[src/rtl/cdb_arbiter.sv]
// Round-robin arbiter for the common data bus. It grants at most one finished
// execution result per cycle and broadcasts the granted result one cycle later.
module cdb_arbiter #(
  parameter int N_REQ      = 3,
  parameter int ROB_ID_BIT = 4
) (
  input  logic                        clk_in,
  input  logic                        rst_in,
  input  logic                        rdy_in,
  input  logic                        flush_in,
  input  logic [N_REQ-1:0]            req_valid,
  input  logic [N_REQ*ROB_ID_BIT-1:0] req_rob_id,
  input  logic [N_REQ*32-1:0]         req_value,
  input  logic [N_REQ*32-1:0]         req_addr,
  output logic [N_REQ-1:0]            req_ready,
  output logic                        cdb_valid,
  output logic [ROB_ID_BIT-1:0]       cdb_rob_id,
  output logic [31:0]                 cdb_value,
  output logic [31:0]                 cdb_addr,
  output logic [1:0]                  cdb_src
);

  localparam int IDX_W = (N_REQ > 1) ? $clog2(N_REQ) : 1;

  logic [IDX_W-1:0]      r_prio;
  logic                  r_cdb_valid;
  logic [ROB_ID_BIT-1:0] r_cdb_rob_id;
  logic [31:0]           r_cdb_value;
  logic [31:0]           r_cdb_addr;
  logic [1:0]            r_cdb_src;

  logic                  w_grant_any;
  logic [IDX_W-1:0]      w_grant_idx;
  logic [IDX_W-1:0]      w_next_prio;
  logic [N_REQ-1:0]      w_onehot;
  logic                  w_fire;
  logic [ROB_ID_BIT-1:0] w_sel_id;
  logic [31:0]           w_sel_value;
  logic [31:0]           w_sel_addr;
  int                    w_scan;

  // Scan from the highest offset down so the first valid index after prio wins last.
  always_comb begin
    w_grant_any = 1'b0;
    w_grant_idx = '0;
    w_scan      = 0;
    for (int k = N_REQ - 1; k >= 0; k--) begin
      w_scan = int'(r_prio) + k;
      if (w_scan >= N_REQ) w_scan = w_scan - N_REQ;
      if (req_valid[w_scan[IDX_W-1:0]]) begin
        w_grant_any = 1'b1;
        w_grant_idx = w_scan[IDX_W-1:0];
      end
    end
  end

  always_comb begin
    w_onehot    = '0;
    w_sel_id    = '0;
    w_sel_value = '0;
    w_sel_addr  = '0;
    for (int i = 0; i < N_REQ; i++) begin
      if (w_grant_idx == IDX_W'(i)) begin
        w_onehot[i] = w_grant_any;
        w_sel_id    = req_rob_id[i*ROB_ID_BIT +: ROB_ID_BIT];
        w_sel_value = req_value[i*32 +: 32];
        w_sel_addr  = req_addr[i*32 +: 32];
      end
    end
  end

  assign w_fire      = !rst_in && rdy_in && !flush_in && w_grant_any;
  assign w_next_prio = (w_grant_idx == IDX_W'(N_REQ - 1)) ? '0 : w_grant_idx + 1'b1;
  assign req_ready   = w_fire ? w_onehot : '0;

  // Pause freezes everything, including a broadcast already on the bus.
  always_ff @(posedge clk_in) begin
    if (rst_in) begin
      r_prio       <= '0;
      r_cdb_valid  <= 1'b0;
      r_cdb_rob_id <= '0;
      r_cdb_value  <= '0;
      r_cdb_addr   <= '0;
      r_cdb_src    <= '0;
    end else if (rdy_in) begin
      if (flush_in) begin
        r_prio      <= '0;
        r_cdb_valid <= 1'b0;
      end else if (w_grant_any) begin
        r_prio       <= w_next_prio;
        r_cdb_valid  <= 1'b1;
        r_cdb_rob_id <= w_sel_id;
        r_cdb_value  <= w_sel_value;
        r_cdb_addr   <= w_sel_addr;
        r_cdb_src    <= 2'(w_grant_idx);
      end else begin
        r_cdb_valid <= 1'b0;
      end
    end
  end

  assign cdb_valid  = r_cdb_valid;
  assign cdb_rob_id = r_cdb_rob_id;
  assign cdb_value  = r_cdb_value;
  assign cdb_addr   = r_cdb_addr;
  assign cdb_src    = r_cdb_src;

endmodule

[config.mk]
export PLATFORM = ihp-sg13g2
export DESIGN_NAME = cdb_arbiter
export DESIGN_NICKNAME = d
export VERILOG_FILES = /design/src/rtl/cdb_arbiter.sv
export SDC_FILE = /design/constraint.sdc
export NUM_CORES = 1
export LEC_CHECK = 0
export ABC_AREA = 1
export BUFFER_PORTS_ARGS = -buffer_cell sg13g2_buf_2
export CAP_MARGIN = 20
export CORE_MARGIN = 22
export CORE_UTILIZATION = 45
export CTS_CLUSTER_SIZE = 6
export DETAILED_ROUTE_END_ITERATION = 8
export GPL_ROUTABILITY_DRIVEN = 0
export PLACE_DENSITY_LB_ADDON = 0.3
export SYNTH_ARGS = -nofsm -noshare
export SYNTH_HDL_FRONTEND = slang
export SYNTH_SLANG_ARGS = --single-unit
[constraint.sdc]
create_clock -name clk_in -period 1.5 [get_ports clk_in]
set_input_delay 0.45 -clock clk_in [delete_from_list [all_inputs] [get_ports clk_in]]
set_output_delay 0.45 -clock clk_in [all_outputs]
set_load 0.02 [all_outputs]
# Word level (Yosys, flattened, before mapping)
# Cells that the tools add are included.
[totals]
inputBits = 211
ff_bits = 73
elab_cells = 63
output_inout_bits = 74
[classes]
n_addsub = 6
n_lt_le_gt_ge = 6
bitwise_logic = 1
eq_ne = 2
reduce_logical = 9
muxes = 33
[op_table]
columns = ["cell", "n"]
rows = [
  ["$mux 32", 6],
  ["$mux 2", 9],
  ["$mux 4", 3],
  ["$mux 1", 11],
  ["$lt 2x3->1 const B", 3],
  ["$bmux 1 s2", 3],
  ["$ge 3x2->1 const B", 2],
  ["$sub 2x2->2 const B", 3],
  ["$add 2x1->3 const B", 1],
  ["$add 2x2->3 const B", 1],
  ["$logic_and 1x1->1", 3],
  ["$mux 3", 1],
  ["$reduce_and 3->1", 1],
  ["$add 2x1->2 const B", 1],
  ["$eq 2x1->1 const B", 1],
  ["$eq 2x2->1 const B", 1],
  ["$ge 2x2->1 const B", 1],
  ["$logic_not 1->1", 2],
  ["$logic_not 2->1", 1],
  ["$reduce_and 2->1", 1],
  ["$reduce_bool 2->1", 1],
  ["$not 1->1", 1],
]

# Longest topological paths before layout
# Gate-level depths: netlist (run 1).
[logic_depth]
ltp_word = 12
mapped_depth = 14
mapped_depth_nobuf = 11

# Least setup slack after synthesis (run 1)
# Ideal clock, no wire load.
[synth_path]
path_type = "input -> output"
start = "in req_valid[2]"
end = "out req_ready[0]"
slack_ps = -102
t_arrival_ps = 1152
path_stages = 11
required_ps = 1050
cell_sequence = "buf_8 nand2_2 nand2_1 nor2_2 nand3_1 nand2_2 buf_8 buf_16 inv_2 nand2_1 nor2_1"
[synth_between]
elab_chain_cells = 8
elab_cells_between_ends = 16
classes_between = "mux: 14; reduce/logical: 2"
[synth_lines]
columns = ["element", "line", "rtl"]
rows = [
  ["from (decl)", "11", "input logic [N_REQ-1:0] req_valid,"],
  ["$bmux 1 s2", "50", "if (req_valid[w_scan[IDX_W-1:0]]) begin"],
  ["$mux 1 (implied by the code)", "50", ""],
  ["$mux 2 (3 in a row)", "50", ""],
  ["$logic_not 2->1", "63", "if (w_grant_idx == IDX_W'(i)) begin"],
  ["$mux 1", "63", ""],
  ["$mux 3 *", "74", "assign req_ready = w_fire ? w_onehot : '0;"],
  ["to (decl)", "15", "output logic [N_REQ-1:0] req_ready,"],
]
# Mark *: on every way between the ends. The rest lies on a longest branch, timed or not. The select of a mux whose other input is x is not followed.

# Worst setup path after layout (run 1)
[layout_path]
start = "reg r_prio[1]"
end = "out req_ready[0]"
[layout_between]
elab_chain_cells = 11
elab_cells_between_ends = 27
classes_between = "add/sub: 5; order compare: 3; mux: 17; reduce/logical: 2"
[layout_lines]
columns = ["element", "line", "rtl"]
rows = [
  ["from (decl)", "25", "logic [IDX_W-1:0] r_prio;"],
  ["from (signal assigned)", "90", "r_prio <= w_next_prio;"],
  ["$add 2x2->3", "48", "w_scan = int'(r_prio) + k;"],
  ["$ge 3x2->1 or $sub 2x2->2 (tied branches)", "49", "if (w_scan >= N_REQ) w_scan = w_scan - N_REQ;"],
  ["$mux 2", "49", ""],
  ["$bmux 1 s2", "50", ""],
  ["$mux 1 (implied by the code)", "50", ""],
  ["$mux 2 (3 in a row)", "50", ""],
  ["$logic_not 2->1", "63", ""],
  ["$mux 1", "63", ""],
  ["$mux 3 *", "74", ""],
]
# Marks and branches as above.

==> run summary, run 1 <==
worst r2r src -> r_prio[1]
fraction of layout instances using a drive strength above 1 -> 0.439
I/O pin cnt -> 285
setup TNS -> -0.322 ns
Critical path buffers and inverters -> 3
failing checks -> fanout limit, setup timing
overall routed net length -> 29,900 um
Leak -> 656 nW
Hold WS -> 0.298 ns
mapped cell area -> 11,000 sq um
clock sinks -> 73
core area -> 24,200 sq um
Multi-input gate area -> 5390 sq um
Iter 0 DRT Violations -> 206
Tmin final -> 1.65 ns
pin count of the biggest net entering global routing -> 17
Die Ht -> 200 um
slowest cell on the critical path -> dfrbpq_2
CP startpoint -> r_prio[1]
Tcrit/Tclk final -> 1.10
fin cells -> 1,261
Avg WL per Cell -> 23.7 um
Clk pwr share -> 0.352
# diodes -> 0
GRT Util Overall -> 0.0983
maxcap violations -> 0
peak per-stage delay on the critical path -> 0.21 ns
switching power -> 1.43 mW
CP endpoint kind -> output pin
crit-path leading delay family -> simple AND/OR/NAND/NOR gates
Setup crit end -> req_ready[0]
DRC errors left -> 0
die area -> 40,200 sq um
row cnt -> 41
Worst Clk Skew -> 0.00282 ns
Hold Fails Final Rpt -> 0
area occupied by registers -> 3580 sq um
GRT overflow -> 0
flops & latches, synth -> 73
net switching fraction of the power -> 0.221
max-fanout violation count -> 1
Placed Cells -> 1,225
Metal4 wire len -> 601 um
Initial Util -> 0.455
Cell Pwr Density -> 424 nW/um^2
reg2reg path depth -> 13
status -> complete, but fails checks
Final Worst Setup Slack -> -0.148 ns
Chip Width -> 200 um
Flop pwr share -> 0.439
Seq/Total Area, Yosys -> 0.325
Detail Route Antenna Nets -> 0
Pint -> 5.05 mW
CP max FO -> 4
Critical Path RT -> 1.05 ns
IO buf count -> 284
RSZ-0062 raised after global routing -> yes
fmax -> 607 MHz
CTS tree -> built
first-pass GRT wire length -> 43,900 um
cts hold-fix bufs -> 0
wl on Metal2 -> 15,300 um
first-pass iteration count of the detailed router -> 4
data arrival time of the worst path -> 1.20 ns
clock-pin slew on the worst setup and hold paths -> 0.03 ns
DR vias -> 6,137
hold path startpoint -> cdb_src[1]
vias in the first global route -> 6,534
end of the worst register-to-register path -> cdb_value[13]
VDD IR-drop max -> 0.00937 V
relative slew slack -> 0.928
crit-path cells -> inv_4 > nor2_2 > nand2_1 > nor2b_2 > nand3_1 > nand2_2 > inv_8 > nand2_2 > nor2_2 > buf_8
class of the worst hold path -> register to register
count of final setup violators -> 3
CTS buffer count -> 17
Avg Inst Size Synth -> 13.7 sq um
root buffer cell -> buf_8
Synthesis Warnings -> 1
Netlist cell types -> 22
# nets final -> 1,467
area added between synthesis and finish -> 38.7%
worst skew pair latency -> 0.30 ns
Metal3 WL post-DR -> 14,000 um
startpoint types -> register
initial antenna violation count -> 0
vias per inst -> 4.87
Final Max Slew Viols -> 0
n_taps -> 0
cells after synthesis -> 802
Worst R2R Setup Slack -> 0.07 ns
Filler cells -> 1,359
post-detail-place hpwl -> 25,500 um
htree depth -> 4
CP Class -> register to output pin
Least-Margin Pin Slew -> 0.181 ns
WP depth -> 10
Clock Path Buffers -> 2
Logic pwr share -> 0.209
power groups by stage:
stage	combinational [mW]	clock [mW]	sequential, mW
after floorplan	0.857	0	2.93
after global placement	1.31	0	2.86
after detailed placement	1.32	0	2.87
after CTS	1.35	2.33	2.85
after global routing	1.48	2.40	2.85
final	1.35	2.28	2.84
sequential cells by signal, indices dropped and copies added, names as in the netlist:
signal and count:
cdb_addr 32, cdb_rob_id 4, cdb_src 2, cdb_valid 1
cdb_value 32, r_prio 2
routing by layer:
metal,global-route usage,up-vias,part of all wire
Metal5,0,-,0
Metal2,0.234,2639,0.51
Metal4,0.00192,0,0.020
Metal1,-,3416,-
Metal3,0.165,82,0.47
final cells by class:
type / instances / area share
clock buffers: 17 / 0.0491
multi-input cells: 520 / 0.353
repair buffers: 425 / 0.272
clock inverters: 7 / 0.00250
inverters: 146 / 0.0538
flip-flops and latches: 73 / 0.234
tie cells: 73 / 0.0347
cells in the final DEF (no fill, tap or decap):
cell and n:
nor3_2 60, o21ai_1 3, dfrbpq_1 71, a21oi_1 92
buf_2 306, nor2_2 37, nor2b_1 40, inv_1 148
nor2_1 41, buf_8 28, nand2_1 73, inv_4 2
nand2_2 12, nor2b_2 32, a21oi_2 44, inv_8 1
tiehi 73, buf_1 81, buf_4 11, nand3_1 76
nor3_1 10, inv_2 2, buf_16 16, dfrbpq_2 2
kinds of logic after synthesis:
family | synth area share
and+or+nand+nor | 0.349
buffers and inverters | 0.189
AOI/OAI and AO/OA | 0.136
DFF | 0.325
other | 0.000659
per-stage QoR:
stage / worst slack (ns) / utilization / power [mW] / cell area [sq um]
6_report: -0.148 / 0.632 / 6.48 / 15300
5_1_grt: -0.233 / 0.632 / 6.73 / 15300
4_1_cts: -0.149 / 0.629 / 6.52 / 15200
3_5_place_dp: -0.377 / 0.590 / 4.19 / 14300
3_3_place_gp: -0.0681 / 0.590 / 4.17 / 14300
2_1_floorplan: -0.0244 / - / 3.79 / 11600
worst reg2reg max path, stage by stage (launching register included):
cell      delay (ns)
dfrbpq_2        0.21
inv_4           0.04
nor2_2          0.09
nand2_1         0.07
nor2b_2         0.09
nand3_1         0.05
nand2_2         0.10
buf_1           0.14
buf_8           0.10
buf_8           0.09
buf_1           0.11
nor3_2          0.10
nor2_2          0.07
nor2b_2         0.05
how the worst min path moves through the flow:
stage | to | depth (start not counted)
2_1_floorplan | cdb_src[1] | 2
3_3_place_gp | cdb_src[0] | 2
3_5_place_dp | cdb_src[0] | 2
4_1_cts | cdb_src[1] | 2
5_1_grt | cdb_src[0] | 2
6_report | cdb_src[1] | 2
Yosys cell counts:
cell	number	share of area
nor2b_1	41	0.034
nand2_2	7	0.0069
inv_1	142	0.070
inv_2	2	0.0013
nor3_1	11	0.0091
nor2b_2	31	0.036
buf_16	12	0.049
inv_4	2	0.0020
o21ai_1	3	0.0025
nor2_1	46	0.030
a21oi_2	44	0.058
nand3_1	76	0.063
a21oi_1	92	0.076
buf_1	13	0.0086
tiehi	1	0.00066
nor2_2	32	0.032
nand2_1	78	0.051
buf_2	10	0.0082
buf_4	10	0.013
nor3_2	59	0.087
dfrbpq_1	73	0.32
buf_8	17	0.036
timing repair:
action / 4_1_cts / 5_1_grt
endpoints found under the setup margin: 39 / 45
cloned: 0 / 0
gates resized for setup: 13 / 7
pin swaps: 11 / 7
setup buffers: 9 / 5
Power figures use the tool's default switching activity.
==> inputs of run 2 (changes only) <==
--- a/config.mk
+++ b/config.mk
@@ -12,7 +12,6 @@
 export CORE_UTILIZATION = 45
 export CTS_CLUSTER_SIZE = 6
 export DETAILED_ROUTE_END_ITERATION = 8
-export GPL_ROUTABILITY_DRIVEN = 0
 export PLACE_DENSITY_LB_ADDON = 0.3
 export SYNTH_ARGS = -nofsm -noshare
 export SYNTH_HDL_FRONTEND = slang
==> constraint.sdc (replaced) <==
create_clock -name clk_in -period 1.7 [get_ports clk_in]
set_input_delay 0.51 -clock clk_in [delete_from_list [all_inputs] [get_ports clk_in]]
set_output_delay 0.51 -clock clk_in [all_outputs]
set_load 0.02 [all_outputs]
==> run 2 against run 1 <==
Compared with the run above: the flow finishes with violations (fanout limit); combinational power fell by 17%; wire length shrank 1.9%; critical path depth is the same; clock power down 12%; utilization is 2.0 points lower; die area unchanged; global-route usage down 0.29 points; clock-buffer cell count is the same; sequential share of layout area is 0.75 points higher; worst setup slack better by 0.16 ns; critical path type unchanged; critical endpoint unchanged; highest routed layer unchanged.
==> run summary, run 2 (same netlist as run 1, synthesis figures left out) <==
status -> complete, but fails checks
failing checks -> fanout limit
root buffer cell -> buf_8
fraction of layout instances using a drive strength above 1 -> 0.432
DRC errors left -> 0
Die Ht -> 200 um
area occupied by registers -> 3580 sq um
wl on Metal2 -> 14,900 um
vias per inst -> 4.91
Iter 0 DRT Violations -> 312
vias in the first global route -> 6,380
Leak -> 678 nW
n_taps -> 0
RSZ-0062 raised after global routing -> yes
Filler cells -> 1,373
fmax -> 592 MHz
crit-path cells -> inv_4 > nor2_2 > nand2_1 > nor2b_2 > nand3_1 > nand2_2 > inv_4 > nand2_2 > nor2_2 > buf_8
Cell Pwr Density -> 381 nW/um^2
startpoint types -> register
I/O pin cnt -> 285
peak per-stage delay on the critical path -> 0.21 ns
# nets final -> 1,438
Metal3 WL post-DR -> 13,900 um
Final Worst Setup Slack -> 0.0115 ns
CP Class -> register to output pin
first-pass GRT wire length -> 42,500 um
Placed Cells -> 1,204
Least-Margin Pin Slew -> 0.232 ns
Worst Clk Skew -> 0.00199 ns
Tmin final -> 1.69 ns
Detail Route Antenna Nets -> 0
crit-path leading delay family -> simple AND/OR/NAND/NOR gates
DR vias -> 6,054
slowest cell on the critical path -> dfrbpq_2
IO buf count -> 284
class of the worst hold path -> register to register
core area -> 24,200 sq um
RePlAce Congestion -> 0.616
Clock Path Buffers -> 2
die area -> 40,200 sq um
max-fanout violation count -> 1
CTS tree -> built
fin cells -> 1,232
setup slack after placement -> -0.0205 ns
Chip Width -> 200 um
Final Max Slew Viols -> 0
Metal4 wire len -> 576 um
Hold Fails Final Rpt -> 0
clock-pin slew on the worst setup and hold paths -> 0.03 ns
VDD IR-drop max -> 0.00286 V
Critical path buffers and inverters -> 3
maxcap violations -> 0
CTS buffer count -> 17
cts hold-fix bufs -> 0
first-pass iteration count of the detailed router -> 6
GRT overflow -> 0
Finished Core Util -> 0.612
data arrival time of the worst path -> 1.18 ns
worst skew pair latency -> 0.29 ns
relative slew slack -> 0.907
Tcrit/Tclk final -> 0.993
overall routed net length -> 29,300 um
Multi-input gate area -> 5370 sq um
clock sinks -> 73
commonest cells after routing, fill and taps aside -> buf_2 (307), inv_1 (148), a21oi_1 (92)
# diodes -> 0
pin count of the biggest net entering global routing -> 17
count of final setup violators -> 0
post-detail-place hpwl -> 24,800 um
htree depth -> 4
area added between synthesis and finish -> 34.4%
GRT Util Overall -> 0.0954
Avg WL per Cell -> 23.8 um
commonest non-fill, non-tap cell in the layout -> buf_2
initial antenna violation count -> 0
CP endpoint kind -> output pin
CP max FO -> 4
Initial Util -> 0.455
Critical Path RT -> 1.19 ns
row cnt -> 41
## run 2: timing repair
item / 4_1_cts / 5_1_grt
endpoints found under the setup margin: 3 / 3
setup buffers: 0 / 4
gates resized for setup: 4 / 7
pin swaps: 1 / 5
## run 2: through the flow
stage / hold WS [ns] / cell area, sq um / TNS (ns) / total power, mW
2_1_floorplan: 0.333 / 11500 / 0 / 3.34
3_3_place_gp: 0.293 / 13900 / -0.0146 / 3.62
3_5_place_dp: 0.297 / 13900 / -0.139 / 3.64
4_1_cts: 0.305 / 14700 / 0 / 5.68
5_1_grt: 0.332 / 14800 / -0.206 / 5.87
6_report: 0.304 / 14800 / 0 / 5.64
## run 2: worst paths after layout
check / end / slack, ns / cells after the start / startpoint
min: cdb_valid / 0.30 / 2 / cdb_valid
max reg2reg: cdb_value[7] / 0.19 / 13 / r_prio[0]
max: req_ready[0] / 0.01 / 10 / r_prio[1]
min reg2reg: cdb_valid / 0.30 / 2 / cdb_valid
## run 2: worst min-delay path, delay by kind of cell, from the launching register on
kind | cells | cell delay [ns]
AND/OR/NAND/NOR | 2 | 0.10
flip-flops | 1 | 0.17
## run 2: where the power goes
group          internal, mW  switching, mW
registers              2.47         0.0375
clock network          1.42          0.594
logic                 0.508          0.613
total                  4.40           1.24
## run 2: routing by layer
metal	vias up	part of all wire	track usage
Metal1	3360	-	-
Metal4	0	0.020	0.00225
Metal2	2621	0.51	0.226
Metal5	-	0	0
Metal3	73	0.47	0.161
## run 2: final cells by class
cell class,count,share of cell area
Multi-Input combinational cell,520,0.363
Timing Repair Buffer,396,0.251
Sequential cell,73,0.242
Inverter,146,0.0551
Clock buffer,17,0.0507
Tie cell,73,0.0358
Clock inverter,7,0.00258
==> inputs of run 3 (changes only) <==
==> constraint.sdc (replaced) <==
create_clock -name clk_in -period 1.7 [get_ports clk_in]
set_input_delay 0.17 -clock clk_in [delete_from_list [all_inputs] [get_ports clk_in]]
set_output_delay 0.17 -clock clk_in [all_outputs]
set_load 0.02 [all_outputs]
==> run 3 against run 2 <==
Compared with the run above: the flow still finishes with violations (fanout limit); global-route usage fell by 0.057 points; sequential share of layout area rose by 0.54 points; clock skew rose by 0.0013 ns; power fell by 0.98%; wire length fell by 2.4%; final cell count fell by 0.49%; hold slack got worse by 0.20 ns; largest power group unchanged.
==> run summary, run 3 (same netlist as run 1, synthesis figures left out) <==
status -> complete, but fails checks
failing checks -> fanout limit
fmax -> 652 MHz
DR vias -> 6,058
# diodes -> 0
cts hold-fix bufs -> 0
relative slew slack -> 0.897
Critical Path RT -> 1.53 ns
first-pass GRT wire length -> 42,700 um
CTS tree -> built
Worst Clk Skew -> 0.00325 ns
area added between synthesis and finish -> 31.4%
CP endpoint kind -> output pin
DRC errors left -> 0
Initial Util -> 0.455
Tmin final -> 1.53 ns
Iter 0 DRT Violations -> 193
max-fanout violation count -> 1
CP max FO -> 7
startpoint types -> register
post-detail-place hpwl -> 24,500 um
Least-Margin Pin Slew -> 0.258 ns
overall routed net length -> 28,600 um
clock sinks -> 73
Leak -> 685 nW
worst skew pair latency -> 0.30 ns
Tcrit/Tclk final -> 0.902
n_taps -> 0
crit-path leading delay family -> simple AND/OR/NAND/NOR gates
Metal4 Use GR -> 0
Placed Cells -> 1,199
data arrival time of the worst path -> 1.36 ns
peak per-stage delay on the critical path -> 0.23 ns
Filler cells -> 1,422
Hold WS -> 0.106 ns
Die Ht -> 200 um
commonest non-fill, non-tap cell in the layout -> buf_2
slowest cell on the critical path -> dfrbpq_1
die area -> 40,200 sq um
I/O pin cnt -> 285
fin cells -> 1,226
Pwr Total -> 5.59 mW
Metal2 Use GR -> 0.225
# nets final -> 1,432
IO buf count -> 284
initial antenna violation count -> 0
clock-pin slew on the worst setup and hold paths -> 0.03 ns
RSZ-0062 raised after global routing -> no
VDD IR-drop max -> 0.00716 V
setup TNS -> 0 ns
Critical path buffers and inverters -> 4
vias in the first global route -> 6,549
Avg WL per Cell -> 23.4 um
core area -> 24,200 sq um
count of final setup violators -> 0
GR peak layer -> Metal2
vias per inst -> 4.94
class of the worst hold path -> input port to register
CTS buffer count -> 17
root buffer cell -> buf_8
Final Max Slew Viols -> 0
first-pass iteration count of the detailed router -> 6
fraction of layout instances using a drive strength above 1 -> 0.401
GRT overflow -> 0
CP Class -> register to output pin
row cnt -> 41
crit-path cells -> inv_4 > nand2_2 > nor2b_1 > nor2_1 > nand3_1 > nand2_2 > buf_4 > inv_1 > nand2_1 > nor2_1 > buf_2
commonest cells after routing, fill and taps aside -> buf_2 (293), inv_1 (149), buf_1 (93)
maxcap violations -> 0
Clock Path Buffers -> 2
RePlAce Congestion -> 0.607
Cell Pwr Density -> 386 nW/um^2
Chip Width -> 200 um
pin count of the biggest net entering global routing -> 17
GRT Util Overall -> 0.0949
Detail Route Antenna Nets -> 0
Hold Fails Final Rpt -> 0
Metal3 Use GR -> 0.162
htree depth -> 4
run 3: worst register-to-register path: cells and delay by family, from the launching register on:
family	cells	stage delay (ns)
simple gates	9	0.60
buf+inv	3	0.51
flops	1	0.24
run 3: path summary, 6_finish.rpt:
check | endpoint | start | cells after the start | slack (ns)
worst max-delay path | req_ready[0] | r_prio[0] | 11 | 0.17
worst max register to register | cdb_value[28] | r_prio[0] | 12 | 0.23
worst min-delay path | cdb_valid | rdy_in | 4 | 0.11
worst min register to register | cdb_src[1] | cdb_src[1] | 2 | 0.29
run 3: layout make-up:
type                            count  area, sq um  area share
Multi-Input combinational cell    520         5340       0.369
Sequential cell                    73         3580       0.247
Timing Repair Buffer              390         3420       0.236
Inverter                          146          809      0.0559
Clock buffer                       17          749      0.0518
Tie cell                           73          530      0.0366
Clock inverter                      7         38.1     0.00263
run 3: through the flow:
step,utilization,instance area [sq um],setup slack [ns]
after floorplan,-,11500,0.549
after global placement,0.565,13600,0.304
after detailed placement,0.565,13600,0.243
after CTS,0.597,14400,0.0439
after global routing,0.598,14500,0.0323
final,0.598,14500,0.167
run 3: power by group:
part | switching, mW | internal [mW]
Sequential | 0.0362 | 2.47
Clock | 0.610 | 1.42
Combinational | 0.598 | 0.454
Total | 1.24 | 4.34
run 3: routing by layer:
layer / routed length [um] / vias up
Metal1: - / 3343
Metal2: 14600 / 2644
Metal3: 13600 / 66
Metal4: 354 / 5
Metal5: 8 / -
run 3: what timing repair did:
| item | in CTS | in global routing |
|---|---|---|
| setup buffers | 0 | 3 |
| gates resized for setup | 0 | 3 |
| setup endpoints to repair | 0 | 2 |
